--- src/rtl/capture_sequencer_if.sv ---
`default_nettype none
// ============================================================================
//  Module      : capture_sequencer_if
//  Description : Stream bundle around the capture sequencer. It carries the
//                sample input stream (s_*) from the source and the framed
//                output stream (m_*) toward the frame buffer.
//                  s_tdata/s_tvalid/s_tready : sample input stream
//                  m_tdata/m_tvalid/m_tready : framed output stream
//                  m_tlast                   : last beat of a frame
//                  m_tuser                   : one-cycle frame start marker
//                Modports:
//                  slave  : sequencer view (consumes s_*, produces m_*)
//                  master : environment view (source plus buffer)
//  Revision    : 1.0 - initial release
// ============================================================================
interface capture_sequencer_if #(
    parameter int DATA_W = 16
);
    logic [DATA_W-1:0] s_tdata;
    logic              s_tvalid;
    logic              s_tready;

    logic [DATA_W-1:0] m_tdata;
    logic              m_tvalid;
    logic              m_tready;
    logic              m_tlast;
    logic              m_tuser;

    modport slave (
        input  s_tdata, s_tvalid, m_tready,
        output s_tready, m_tdata, m_tvalid, m_tlast, m_tuser
    );

    modport master (
        output s_tdata, s_tvalid, m_tready,
        input  s_tready, m_tdata, m_tvalid, m_tlast, m_tuser
    );
endinterface
`default_nettype wire

--- src/rtl/capture_sequencer.sv ---
`default_nettype none
// ============================================================================
//  Module      : capture_sequencer
//  Description : Frame-capture controller between a sample source and a
//                frame buffer. Arms on request, optionally waits for a
//                level-crossing trigger, then frames exactly frame_len
//                samples (0 means 2^LEN_W). A frame opens with a one-cycle
//                m_tuser marker and closes with m_tlast. Single-shot and
//                continuous (re-arm after buffer release) modes.
//
//  Ports       : clk, reset_n (async, active-low), ce (clock enable)
//                axis         : stream bundle (capture_sequencer_if.slave)
//                arm          : start request, level-sampled in IDLE
//                abort        : terminate current operation
//                continuous   : re-arm after release (sampled at arm)
//                frame_len    : samples per frame (sampled at arm)
//                trig_level   : signed trigger threshold
//                trig_falling : 0 rising edge, 1 falling edge
//                buf_release  : reader has consumed the buffer (pulse).
//                               The natural name "release" is a reserved
//                               word in SystemVerilog.
//                busy         : any state other than IDLE
//                frame_done   : one-cycle pulse per completed frame
//                aborted      : one-cycle pulse per processed abort
//                frame_cnt    : completed frames, wraps at 16 bits
//
//  Config      : `define CAPTURE_SEQUENCER_TRIGGER_EN builds the level
//                crossing trigger. Without it ARMED lasts one cycle and
//                trig_level / trig_falling are unused.
//  Revision    : 1.0 - initial release
// ============================================================================
module capture_sequencer #(
    parameter int DATA_W = 16,
    parameter int LEN_W  = 10
) (
    input  wire logic              clk,
    input  wire logic              reset_n,
    input  wire logic              ce,
    capture_sequencer_if.slave     axis,
    input  wire logic              arm,
    input  wire logic              abort,
    input  wire logic              continuous,
    input  wire logic [LEN_W-1:0]  frame_len,
    input  wire logic [DATA_W-1:0] trig_level,
    input  wire logic              trig_falling,
    input  wire logic              buf_release,
    output logic                   busy,
    output logic                   frame_done,
    output logic                   aborted,
    output logic [15:0]            frame_cnt
);

    typedef enum logic [2:0] {
        S_IDLE     = 3'd0,
        S_ARMED    = 3'd1,
        S_START    = 3'd2,
        S_CAPTURE  = 3'd3,
        S_TERM     = 3'd4,
        S_WAIT_REL = 3'd5
    } state_t;

    state_t state;
    state_t state_next;

    // Frame length is held one bit wider so that frame_len == 0 can be
    // stored as 2^LEN_W.
    logic [LEN_W:0]    len_q;
    logic              cont_q;
    logic [LEN_W:0]    beat_cnt;
    logic              beat_last;

    logic              trig_hit;

    // Combinational stream outputs before they are driven onto the bundle
    logic              s_tready_c;
    logic [DATA_W-1:0] m_tdata_c;
    logic              m_tvalid_c;
    logic              m_tlast_c;
    logic              m_tuser_c;

    // Per-cycle event strobes from the next-state logic
    logic              beat_hs;
    logic              done_set;
    logic              abort_set;

    assign beat_last = (beat_cnt == (len_q - 1'b1));

    // ------------------------------------------------------------------
    // Trigger detection
    // ------------------------------------------------------------------
`ifdef CAPTURE_SEQUENCER_TRIGGER_EN
    logic signed [DATA_W-1:0] prev_sample;
    logic                     prev_valid;
    logic signed [DATA_W-1:0] cur_sample;
    logic signed [DATA_W-1:0] level;
    logic                     cross_rise;
    logic                     cross_fall;

    assign cur_sample = $signed(axis.s_tdata);
    assign level      = $signed(trig_level);
    assign cross_rise = (prev_sample < level) && (cur_sample >= level);
    assign cross_fall = (prev_sample > level) && (cur_sample <= level);

    // Only a sample accepted in ARMED with a valid predecessor can trigger;
    // s_tready is always 1 in ARMED, so s_tvalid alone marks acceptance.
    assign trig_hit = prev_valid && axis.s_tvalid &&
                      (trig_falling ? cross_fall : cross_rise);

    // The history is dropped whenever we are outside ARMED, so every entry
    // into ARMED starts with no previous sample.
    always_ff @(posedge clk or negedge reset_n) begin
        if (!reset_n) begin
            prev_sample <= '0;
            prev_valid  <= 1'b0;
        end else if (ce) begin
            if (state != S_ARMED) begin
                prev_valid <= 1'b0;
            end else if (axis.s_tvalid) begin
                prev_sample <= cur_sample;
                prev_valid  <= 1'b1;
            end
        end
    end
`else
    assign trig_hit = 1'b1;

    logic unused_trig;
    assign unused_trig = ^{trig_level, trig_falling};
`endif

    // ------------------------------------------------------------------
    // State register
    // ------------------------------------------------------------------
    always_ff @(posedge clk or negedge reset_n) begin
        if (!reset_n) begin
            state <= S_IDLE;
        end else if (ce) begin
            state <= state_next;
        end
    end

    // ------------------------------------------------------------------
    // Next-state and output decode
    // ------------------------------------------------------------------
    always_comb begin
        state_next = state;
        s_tready_c = 1'b1;
        m_tdata_c  = '0;
        m_tvalid_c = 1'b0;
        m_tlast_c  = 1'b0;
        m_tuser_c  = 1'b0;
        beat_hs    = 1'b0;
        done_set   = 1'b0;
        abort_set  = 1'b0;

        case (state)
            S_IDLE: begin
                if (arm) begin
                    state_next = S_ARMED;
                end
            end

            S_ARMED: begin
                if (abort) begin
                    state_next = S_IDLE;
                    abort_set  = 1'b1;
                end else if (trig_hit) begin
                    state_next = S_START;
                end
            end

            S_START: begin
                m_tuser_c  = 1'b1;
                s_tready_c = 1'b0;
                if (abort) begin
                    state_next = S_IDLE;
                    abort_set  = 1'b1;
                end else begin
                    state_next = S_CAPTURE;
                end
            end

            S_CAPTURE: begin
                // Zero-latency pass-through; the buffer shares ce, so both
                // ends of the stream hold together while ce is low.
                m_tdata_c  = axis.s_tdata;
                m_tvalid_c = axis.s_tvalid;
                s_tready_c = axis.m_tready;
                m_tlast_c  = beat_last;
                beat_hs    = axis.s_tvalid && axis.m_tready;
                // The final handshake wins over a simultaneous abort.
                if (beat_hs && beat_last) begin
                    done_set   = 1'b1;
                    state_next = cont_q ? S_WAIT_REL : S_IDLE;
                end else if (abort) begin
                    state_next = S_TERM;
                end
            end

            S_TERM: begin
                // Closing beat for a truncated frame: zero data with tlast.
                s_tready_c = 1'b0;
                m_tvalid_c = 1'b1;
                m_tlast_c  = 1'b1;
                if (axis.m_tready) begin
                    state_next = S_IDLE;
                    abort_set  = 1'b1;
                end
            end

            S_WAIT_REL: begin
                if (abort) begin
                    state_next = S_IDLE;
                    abort_set  = 1'b1;
                end else if (buf_release) begin
                    state_next = S_ARMED;
                end
            end

            default: begin
                state_next = S_IDLE;
            end
        endcase
    end

    // ------------------------------------------------------------------
    // Configuration latch, beat counter, frame counter and pulses
    // ------------------------------------------------------------------
    always_ff @(posedge clk or negedge reset_n) begin
        if (!reset_n) begin
            len_q      <= '0;
            cont_q     <= 1'b0;
            beat_cnt   <= '0;
            frame_cnt  <= '0;
            frame_done <= 1'b0;
            aborted    <= 1'b0;
        end else if (ce) begin
            frame_done <= done_set;
            aborted    <= abort_set;

            if ((state == S_IDLE) && arm) begin
                len_q  <= {(frame_len == '0), frame_len};
                cont_q <= continuous;
            end

            if (state == S_START) begin
                beat_cnt <= '0;
            end else if (beat_hs) begin
                beat_cnt <= beat_cnt + 1'b1;
            end

            if (done_set) begin
                frame_cnt <= frame_cnt + 16'd1;
            end
        end
    end

    assign busy = (state != S_IDLE);

    assign axis.s_tready = s_tready_c;
    assign axis.m_tdata  = m_tdata_c;
    assign axis.m_tvalid = m_tvalid_c;
    assign axis.m_tlast  = m_tlast_c;
    assign axis.m_tuser  = m_tuser_c;

endmodule
`default_nettype wire

--- src/flat_wrapper.sv ---
// flat-port wrapper written by rule: the top's interface ports become plain ports
module capture_sequencer_flat 
#(
    parameter int DATA_W = 16,
    parameter int LEN_W  = 10
)
  (clk, reset_n, ce, arm, abort, continuous, frame_len, trig_level, trig_falling, buf_release, busy, frame_done, aborted, frame_cnt, axis_s_tdata, axis_s_tvalid, axis_m_tready, axis_s_tready, axis_m_tdata, axis_m_tvalid, axis_m_tlast, axis_m_tuser);
  capture_sequencer_if #(.DATA_W(DATA_W)) axis_i ();
  input  wire logic clk;
  input  wire logic reset_n;
  input  wire logic ce;
  input  wire logic arm;
  input  wire logic abort;
  input  wire logic continuous;
  input  wire logic [LEN_W-1:0] frame_len;
  input  wire logic [DATA_W-1:0] trig_level;
  input  wire logic trig_falling;
  input  wire logic buf_release;
  output logic busy;
  output logic frame_done;
  output logic aborted;
  output logic [15:0] frame_cnt;
  input wire logic [$bits(axis_i.s_tdata)-1:0] axis_s_tdata;
  input wire logic [$bits(axis_i.s_tvalid)-1:0] axis_s_tvalid;
  input wire logic [$bits(axis_i.m_tready)-1:0] axis_m_tready;
  output wire logic [$bits(axis_i.s_tready)-1:0] axis_s_tready;
  output wire logic [$bits(axis_i.m_tdata)-1:0] axis_m_tdata;
  output wire logic [$bits(axis_i.m_tvalid)-1:0] axis_m_tvalid;
  output wire logic [$bits(axis_i.m_tlast)-1:0] axis_m_tlast;
  output wire logic [$bits(axis_i.m_tuser)-1:0] axis_m_tuser;
  assign axis_i.s_tdata = axis_s_tdata;
  assign axis_i.s_tvalid = axis_s_tvalid;
  assign axis_i.m_tready = axis_m_tready;
  assign axis_s_tready = axis_i.s_tready;
  assign axis_m_tdata = axis_i.m_tdata;
  assign axis_m_tvalid = axis_i.m_tvalid;
  assign axis_m_tlast = axis_i.m_tlast;
  assign axis_m_tuser = axis_i.m_tuser;
  capture_sequencer #(.DATA_W(DATA_W), .LEN_W(LEN_W)) u_core (.clk(clk), .reset_n(reset_n), .ce(ce), .axis(axis_i), .arm(arm), .abort(abort), .continuous(continuous), .frame_len(frame_len), .trig_level(trig_level), .trig_falling(trig_falling), .buf_release(buf_release), .busy(busy), .frame_done(frame_done), .aborted(aborted), .frame_cnt(frame_cnt));
endmodule
--- config.mk ---
export PLATFORM = ihp-sg13g2
export DESIGN_NAME = capture_sequencer_flat
export DESIGN_NICKNAME = d
export VERILOG_FILES = /design/src/rtl/capture_sequencer_if.sv /design/src/rtl/capture_sequencer.sv /design/src/flat_wrapper.sv
export SDC_FILE = /design/constraint.sdc
export NUM_CORES = 1
export LEC_CHECK = 0
export BUFFER_PORTS_ARGS = -buffer_cell sg13g2_buf_4
export CAP_MARGIN = 20
export CORE_ASPECT_RATIO = 2
export CORE_UTILIZATION = 47
export CTS_CLUSTER_SIZE = 7
export DETAILED_ROUTE_END_ITERATION = 10
export PLACE_DENSITY = 0.85
export SYNTH_ARGS = -nofsm -noshare
export SYNTH_HDL_FRONTEND = slang
export SYNTH_SLANG_ARGS = --single-unit
--- constraint.sdc ---
create_clock -name clk -period 1.55 [get_ports clk]
set_input_delay 0.3875 -clock clk [delete_from_list [all_inputs] [get_ports clk]]
set_output_delay 0.3875 -clock clk [all_outputs]
set_load 0.05 [all_outputs]
==> summary.txt, run 1 <==
Layout
  – Post-route cell area: 0.00641 mm^2
  – P&R area growth vs syn: 38.9%
  – Layout filler cell count: 440
  – Most frequent cells in the layout: buf_4, buf_1, dfrbpq_1
  – Fin cells: 426
  – Sequential cell area: 0.00217 mm^2
  – Multi-input logic area: 0.00236 mm^2
  – Share of cells above drive strength 1: 0.277
  – # diodes: 0
  – Post-layout nets: 476
  – Fin util: 0.677
  – Commonest non-fill, non-tap cell in the layout: buf_4

Clock tree
  – TritonCTS clock tree: built
  – Clk buf depth: 2
  – Clock Latency Late Sink: 0.23 ns
  – Clk slew on worst S/H paths: 0.04 ns
  – Clock Sinks: 44
  – Total CTS buffers: 9
  – Root buffer cell: buf_4
  – # H-tree levels: 3

STA
  – Fmax: 527 MHz
  – Final Skew: 0.00677 ns
  – Final hold violations: 0
  – Fin worst setup slack: -0.346 ns
  – Slew @ Worst Pin: 0.228 ns
  – Max Slew Vio Count: 0
  – Setup violators final: 13
  – RSZ-0062 raised after global routing: yes
  – Min Tclk post-route: 1.90 ns
  – Final worst-path cycle share: 1.22
  – Max-fanout violation count: 0
  – Max-slew headroom: 0.909

Drt
  – Final ANT Viol Nets: 0
  – Detailed-route via count: 2504
  – DRC: 0
  – WL final: 10700 um
  – DRT Pass-1 Iters: 4
  – Wire length on Metal3: 3600 um
  – Mean number of vias per cell: 5.88
  – WL Metal4: 521 um
  – WL Metal2: 6540 um
  – Initial DRC count: 272
  – WL per Instance: 25.0 um

Floorplanning
  – Die W: 105 um
  – Die area: 0.0184 mm^2
  – Core Area: 0.00947 mm^2
  – Initial core utilization: 0.488
  – Boundary pin count: 91
  – Tapcell Cnt: 0
  – Vert. Die Dim: 175 um
  – Cell Rows: 36

Logic synthesis
  – Syn avg cell area: 16.6 um^2
  – Synth unique cells: 31
  – Cell Area, Synth: 0.00462 mm^2
  – Synth Instances: 278
  – Seq/Total Area, Yosys: 0.467
  – Synth warn: 1
  – Synth Net Count: 330
  – Synthesized flop and latch total: 44

Global routing
  – Largest net degree at the start of global routing: 9
  – Remaining Overflow, GRT: 0
  – Global-route wire length before repair: 16200 um
  – Antenna violations before repair: 0
  – Tot GR Track Use: 0.0823
  – Vias in the first global route: 2402

Placement
  – PortBufs: 73
  – GP Congestion: 0.618
  – Placed cell count: 404
  – HPWL after DPL: 8430 um
  – Placed Instance Area: 0.00607 mm^2

Setup path
  – CP peak stage delay: 0.21 ns
  – Worst EP required: 1.16 ns
  – Worst Setup Path Type: reg -> out
  – Most used cell, CP: buf_2
  – Critical path, cell by cell: buf_2 > nor3_2 > and2_2 > nand3b_1 > o21ai_1 > buf_2 > nand3_1 > nand2b_1 > buf_8
  – R2r setup slk: -0.07 ns
  – WP data arrival: 1.51 ns
  – Critical Path Start Type: flip-flop
  – CP top delay family: simple AND/OR/NAND/NOR gates
  – CP max FO: 5
  – WP buf/inv: 3
  – Critical Path Slowest Stage Cell: dfrbpq_2
  – Worst setup EP type: output port

Pwr
  – Pwr per Cell Area: 684 mW/mm^2
  – Total power: 4.39 mW
  – Worst VDD drop: 0.00677 V
  – Leak: 240 nW

Min path
  – Worst Hold Class: reg -> reg

Run status
  – Failing checks: setup timing
  – Outcome: finished with violations

Run
  – Number of max-cap violations: 0
-- timing repair --
item,4_1_cts,5_1_grt
setup endpoints to repair,34,39
hold buffers,0,0
pin swaps,12,7
setup buffers,6,6
resized for setup,13,15
-- power breakdown --
group,internal (mW),switching (mW)
logic,0.872,1.01
clock network,0.221,0.262
registers,1.88,0.146
total,2.97,1.41
-- kinds of logic (layout without fill, tap and decap cells) --
kind of cell / Yosys count / in the layout / share of synthesized area
mux: 12 / 12 / 0.0472
simple gates: 136 / 136 / 0.285
flops: 44 / 44 / 0.467
compound gates: 38 / 38 / 0.0801
buf+inv: 19 / 167 / 0.0299
xor+xnor: 29 / 29 / 0.0912
-- registers in the layout, summed over array words and instances (netlist names) --
register	count
u_core.len_q	11
u_core.beat_cnt	11
u_core.state	3
u_core.frame_done	1
u_core.frame_cnt	16
u_core.aborted	1
u_core.cont_q	1
-- synth_stat cells --
cell,number,area [um^2]
xnor2_1,23,334
dfrbpq_1,44,2160
a22oi_1,6,65.1
nand4_1,6,65.3
a21o_1,1,12.7
or2_1,4,36.3
mux2_1,12,218
xor2_1,6,87.1
buf_4,2,29.0
nand2b_1,8,72.6
nor4_2,1,21.8
nor3_1,7,63.5
nor4_1,5,54.4
nor2b_1,5,45.4
and3_1,3,38.1
buf_1,5,36.3
o21ai_1,18,163
a21oi_1,11,99.8
nor2_1,15,109
a221oi_1,2,29.0
and4_1,7,102
and2_1,25,227
nor2_2,1,10.9
nand2_1,22,160
inv_1,10,54.4
or3_1,2,25.4
buf_2,2,18.1
nor3_2,2,32.7
nand3b_1,10,127
nand3_1,12,109
and4_2,1,16.3
-- layout make-up --
cell class | count | share of cell area
Clock inverter | 4 | 0.00340
Sequential cell | 44 | 0.338
Timing Repair Buffer | 144 | 0.261
Clock buffer | 9 | 0.0204
Multi-Input combinational cell | 215 | 0.369
Inverter | 10 | 0.00849
-- stage by stage --
step | TNS, ns | setup WS [ns] | hold slack (ns)
floorplan | -0.154 | -0.0493 | 0.270
global placement | -0.518 | -0.0935 | 0.275
detailed placement | -1.22 | -0.155 | 0.278
CTS | -0.748 | -0.340 | 0.296
global route | -1.94 | -0.437 | 0.313
finish | -0.738 | -0.346 | 0.289
-- layer usage --
layer   track usage  vias to the layer above  part of all wire
Metal1            -                     1299                 -
Metal3       0.0952                       80              0.34
Metal5            0                        -                 0
Metal4      0.00437                        0             0.049
Metal2        0.247                     1125              0.61
-- worst paths after layout --
check                                                 start                                to  cells after the start
min                        u_core.frame_cnt[15]$_DFFE_PN0P_  u_core.frame_cnt[15]$_DFFE_PN0P_                      1
min reg2reg                u_core.frame_cnt[15]$_DFFE_PN0P_  u_core.frame_cnt[15]$_DFFE_PN0P_                      1
max reg2reg                     u_core.len_q[0]$_DFFE_PN0P_  u_core.frame_cnt[15]$_DFFE_PN0P_                     10
max                             u_core.len_q[0]$_DFFE_PN0P_                      axis_m_tlast                      9
max in group asynchronous                           reset_n     u_core.frame_done$_DFFE_PN0P_                      3
min in group asynchronous                           reset_n       u_core.len_q[9]$_DFFE_PN0P_                      1
-- worst register-to-register path, stage by stage, from the launching register on --
cell      delay (ns)
dfrbpq_2        0.21
buf_2           0.08
nor3_2          0.14
and2_2          0.15
nand3b_1        0.11
o21ai_1         0.14
buf_2           0.13
buf_8           0.08
and4_2          0.20
nand3_1         0.14
xnor2_1         0.11
No activity file was read; power rests on OpenSTA's default activity.
==> run 2: changes to the inputs <==
CORE_UTILIZATION = 40   (was 47)
PLACE_DENSITY = 0.75   (was 0.85)
==> summary.txt, run 2 (synthesis gave the netlist of run 1 again) <==
Placement
  – Pre-CTS setup slack: -0.163 ns
  – HPWL after DPL: 8380 um
  – PortBufs: 73
  – Placed Instance Area: 0.00603 mm^2
  – Placed cell count: 400
  – GP Congestion: 0.501

Run status
  – Outcome: finished with violations
  – Failing checks: setup timing

Floorplanning
  – Initial core utilization: 0.416
  – Core Area: 0.0111 mm^2
  – Die W: 111 um
  – Tapcell Cnt: 0
  – Die area: 0.0207 mm^2
  – Cell Rows: 39
  – Vert. Die Dim: 187 um
  – Boundary pin count: 91

STA
  – Max-slew headroom: 0.906
  – Fmax: 540 MHz
  – RSZ-0062 raised after global routing: yes
  – Slew @ Worst Pin: 0.235 ns
  – Final worst-path cycle share: 1.19
  – Max Slew Vio Count: 0
  – Setup violators final: 16
  – Fin worst setup slack: -0.302 ns
  – Final hold violations: 0
  – Final Skew: 0.00278 ns
  – Max-fanout violation count: 0
  – Min Tclk post-route: 1.85 ns

Layout
  – Post-route cell area: 0.00642 mm^2
  – Fin cells: 421
  – Share of cells above drive strength 1: 0.266
  – Reg with most FFs: u_core.frame_cnt
  – # diodes: 0
  – Biggest regs: u_core.frame_cnt x16, u_core.beat_cnt x11, u_core.len_q x11
  – P&R area growth vs syn: 39.1%
  – Layout filler cell count: 605
  – Max FFs per register: 16
  – Multi-input logic area: 0.00236 mm^2
  – Most frequent cells in the layout: buf_4, buf_1, dfrbpq_1
  – Post-layout nets: 471
  – Sequential cell area: 0.00216 mm^2
  – Commonest non-fill, non-tap cell in the layout: buf_4

Clock tree
  – Root buffer cell: buf_8
  – # H-tree levels: 3
  – Clk buf depth: 2
  – Clock Latency Late Sink: 0.17 ns
  – Total CTS buffers: 9
  – Cts-stage hold buffer count: 0
  – Clk slew on worst S/H paths: 0.03 ns
  – TritonCTS clock tree: built
  – Clock Sinks: 44

Setup path
  – CP max FO: 3
  – Worst setup EP type: output port
  – Worst r2r src: u_core.len_q[0]$_DFFE_PN0P_
  – Worst EP required: 1.16 ns
  – Critical Path Start Type: flip-flop
  – Worst Setup SP: u_core.len_q[1]$_DFFE_PN0P_
  – WP data arrival: 1.46 ns
  – Worst Setup Path Type: reg -> out

Global routing
  – Antenna violations before repair: 0
  – Remaining Overflow, GRT: 0
  – Vias in the first global route: 2269
  – Global-route wire length before repair: 15600 um
  – Largest net degree at the start of global routing: 9
  – Tot GR Track Use: 0.0706

Min path
  – Hold Startpoint: u_core.frame_cnt[15]$_DFFE_PN0P_
  – Worst Hold Class: reg -> reg

Pwr
  – Pwr per Cell Area: 701 mW/mm^2
  – Leak: 338 nW
  – Worst VDD drop: 0.00966 V
  – Total power: 4.50 mW

Drt
  – WL final: 10000 um
  – Mean number of vias per cell: 5.63
  – DRC: 0
  – Detailed-route via count: 2369
  – WL per Instance: 23.8 um
  – DRT Pass-1 Iters: 4
  – Final ANT Viol Nets: 0
  – Initial DRC count: 164

Run
  – Number of max-cap violations: 0
[run 2: power by group]
part | switching (mW) | internal (mW)
clock network | 0.292 | 0.434
logic | 0.956 | 0.819
registers | 0.123 | 1.88
[run 2: routing by layer]
layer	up-vias	wire, um	GRT usage
Metal1	1289	-	-
Metal2	1013	5980	0.215
Metal3	67	3670	0.0857
Metal4	0	357	0
Metal5	-	0	0
[run 2: per-stage QoR]
| stage | hold slack, ns | utilization | setup TNS, ns |
|---|---|---|---|
| global route | 0.309 | 0.578 | -4.57 |
| floorplan | 0.270 | - | -0.154 |
| detailed placement | 0.282 | 0.543 | -1.44 |
| finish | 0.288 | 0.578 | -1.20 |
| global placement | 0.272 | 0.543 | -0.955 |
| CTS | 0.289 | 0.572 | -1.29 |
[run 2: layout make-up]
type | instances | share of cell area
clock inverters | 4 | 0.00339
flip-flops and latches | 44 | 0.336
multi-input cells | 215 | 0.367
inverters | 10 | 0.00847
clock buffers | 9 | 0.0330
repair buffers | 139 | 0.251
[run 2: worst max-delay path, cell delays in order (launching register included)]
cell      delay [ns]
dfrbpq_2        0.20
buf_8           0.08
or3_1           0.17
or3_1           0.16
and3_1          0.10
nor4_2          0.17
and2_1          0.13
nand3_1         0.11
nand2b_1        0.09
buf_8           0.10
[run 2: path summary, 6_finish.rpt]
check / endpoint / cells past startpoint / slack (ns)
worst min-delay path: u_core.frame_cnt[15]$_DFFE_PN0P_ / 1 / 0.29
worst max register to register: u_core.frame_cnt[0]$_DFFE_PN0P_ / 12 / -0.12
max in group asynchronous: u_core.frame_cnt[6]$_DFFE_PN0P_ / 2 / 0.85
worst min register to register: u_core.frame_cnt[15]$_DFFE_PN0P_ / 1 / 0.29
worst max-delay path: axis_m_tlast / 9 / -0.30
min in group asynchronous: u_core.len_q[7]$_DFFE_PN0P_ / 1 / 0.43
[run 2: timing repair]
| item | in CTS | in global routing |
|---|---|---|
| gates resized for setup | 11 | 10 |
| gates cloned | 0 | 0 |
| hold endpoints to repair | 0 | 0 |
| endpoints found under the setup margin | 17 | 38 |
| setup buffers | 11 | 4 |
| pin swaps | 17 | 10 |
==> run 3: changes to the inputs <==
PLACE_DENSITY = unset   (was 0.75)
PLACE_DENSITY_LB_ADDON = 0.2   (was unset)
==> summary.txt, run 3 (synthesis gave the netlist of run 1 again) <==
Run status
  – Outcome: finished with violations
  – Failing checks: setup timing

STA
  – Max-slew headroom: 0.900
  – Final Skew: 0.00380 ns
  – TNS Setup: -0.526 ns
  – Fin worst setup slack: -0.257 ns
  – RSZ-0062 raised after global routing: yes
  – Hold slack: 0.280 ns
  – Max Slew Vio Count: 0
  – Final hold violations: 0
  – Final worst-path cycle share: 1.17
  – Slew @ Worst Pin: 0.252 ns
  – Min Tclk post-route: 1.81 ns
  – Max-fanout violation count: 0
  – Setup violators final: 11
  – Fmax: 553 MHz

Setup path
  – Critical Path Start Type: flip-flop
  – Worst setup EP type: output port
  – CP peak stage delay: 0.19 ns
  – CP max FO: 6
  – WP data arrival: 1.42 ns
  – Worst EP required: 1.16 ns
  – CP top delay family: simple AND/OR/NAND/NOR gates
  – Worst Setup Path Type: reg -> out
  – WP buf/inv: 2
  – Critical Path Slowest Stage Cell: dfrbpq_2
  – Critical path, cell by cell: buf_8 > or3_1 > or3_1 > and3_1 > nor4_2 > and2_1 > nand3_1 > nand2b_1 > buf_8

Drt
  – DRT Pass-1 Iters: 4
  – Final ANT Viol Nets: 0
  – WL per Instance: 24.3 um
  – Initial DRC count: 135
  – Mean number of vias per cell: 5.58
  – DRC: 0
  – Detailed-route via count: 2376
  – WL final: 10300 um

Pwr
  – Gate power share: 0.402
  – Pint: 3.15 mW
  – Pwr per Cell Area: 705 mW/mm^2
  – Sw Ratio: 0.308
  – Sequential Power Share: 0.438
  – Sw Pwr: 1.41 mW
  – Clock Power Share: 0.159
  – Leak: 332 nW
  – Worst VDD drop: 0.00573 V
  – Total power: 4.56 mW

Placement
  – PortBufs: 73
  – Placed cell count: 400
  – Placed Instance Area: 0.00605 mm^2
  – HPWL after DPL: 8470 um
  – GP Congestion: 0.481

Clock tree
  – Clk buf depth: 2
  – Clock Sinks: 44
  – # H-tree levels: 3
  – Root buffer cell: buf_8
  – Cts-stage hold buffer count: 0
  – Clock Latency Late Sink: 0.18 ns
  – Total CTS buffers: 9
  – Clk slew on worst S/H paths: 0.03 ns
  – TritonCTS clock tree: built

Global routing
  – Largest net degree at the start of global routing: 9
  – GR Util Metal3: 0.0910
  – Remaining Overflow, GRT: 0
  – Tot GR Track Use: 0.0722
  – Antenna violations before repair: 0
  – Vias in the first global route: 2355
  – GR Layer Usage Metal2: 0.214
  – GRT Metal4 Usage: 0.00118
  – GR peak layer: Metal2
  – Global-route wire length before repair: 15900 um

Floorplanning
  – Core Area: 0.0111 mm^2
  – Die area: 0.0207 mm^2
  – Boundary pin count: 91
  – Initial core utilization: 0.416
  – Vert. Die Dim: 187 um
  – Cell Rows: 39
  – Die W: 111 um
  – Tapcell Cnt: 0

Layout
  – Post-layout nets: 476
  – Biggest regs: u_core.frame_cnt x16, u_core.beat_cnt x11, u_core.len_q x11
  – Share of cells above drive strength 1: 0.246
  – Most frequent cells in the layout: buf_4, buf_1, dfrbpq_1
  – Commonest non-fill, non-tap cell in the layout: buf_4
  – Layout filler cell count: 626
  – P&R area growth vs syn: 40.0%
  – Post-route cell area: 0.00647 mm^2
  – Fin cells: 426
  – Reg with most FFs: u_core.frame_cnt
  – # diodes: 0
  – Sequential cell area: 0.00216 mm^2
  – Max FFs per register: 16
  – Multi-input logic area: 0.00236 mm^2

Min path
  – Worst Hold Class: reg -> reg

Run
  – Number of max-cap violations: 0
[run 3: repair_timing]
| action | in CTS | in global routing |
|---|---|---|
| resized for setup | 14 | 2 |
| setup buffers | 16 | 5 |
| endpoints found under the setup margin | 17 | 36 |
| pin swaps | 13 | 6 |
[run 3: worst register-to-register path, stage delays in order (launching register included)]
cell      delay, ns
dfrbpq_2       0.19
buf_8          0.08
or3_1          0.18
or3_1          0.14
and3_1         0.09
nor4_2         0.17
buf_1          0.14
and4_2         0.24
nand3_1        0.15
xnor2_1        0.12
[run 3: through the flow]
step,utilization,setup WS (ns)
after floorplan,-,-0.0493
after global placement,0.545,-0.110
after detailed placement,0.545,-0.132
after CTS,0.580,-0.263
after global routing,0.582,-0.365
final,0.582,-0.257
[run 3: worst paths after layout]
check                                                  from                                to  slack (ns)  cells after the start
max                             u_core.len_q[0]$_DFFE_PN0P_                      axis_m_tlast       -0.26                      9
min in group asynchronous                           reset_n       u_core.len_q[9]$_DFFE_PN0P_        0.42                      1
min reg2reg                u_core.frame_cnt[15]$_DFFE_PN0P_  u_core.frame_cnt[15]$_DFFE_PN0P_        0.28                      1
min                        u_core.frame_cnt[15]$_DFFE_PN0P_  u_core.frame_cnt[15]$_DFFE_PN0P_        0.28                      1
max in group asynchronous                           reset_n       u_core.state[0]$_DFFE_PN0P_        0.75                      3
max reg2reg                     u_core.len_q[0]$_DFFE_PN0P_   u_core.frame_cnt[0]$_DFFE_PN0P_       -0.08                      9
[run 3: final cells by class]
class | instances | share of cell area
Multi-Input combinational cell | 215 | 0.365
Sequential cell | 44 | 0.334
Timing Repair Buffer | 144 | 0.257
Clock buffer | 9 | 0.0328
Inverter | 10 | 0.00842
Clock inverter | 4 | 0.00337
[run 3: power groups by stage]
stage / combinational, mW / clock, mW / sequential, mW
2_1_floorplan: 1.01 / 0 / 2.04
3_3_place_gp: 1.67 / 0 / 1.99
3_5_place_dp: 1.70 / 0 / 1.99
4_1_cts: 1.81 / 0.743 / 1.99
5_1_grt: 1.98 / 0.785 / 2.02
6_report: 1.83 / 0.727 / 2.00
[run 3: metal layers]
metal	wire, um	part of all wire	vias to the layer above
Metal3	3860	0.37	31
Metal1	-	-	1308
Metal5	0	0	-
Metal4	171	0.017	0
Metal2	6310	0.61	1037
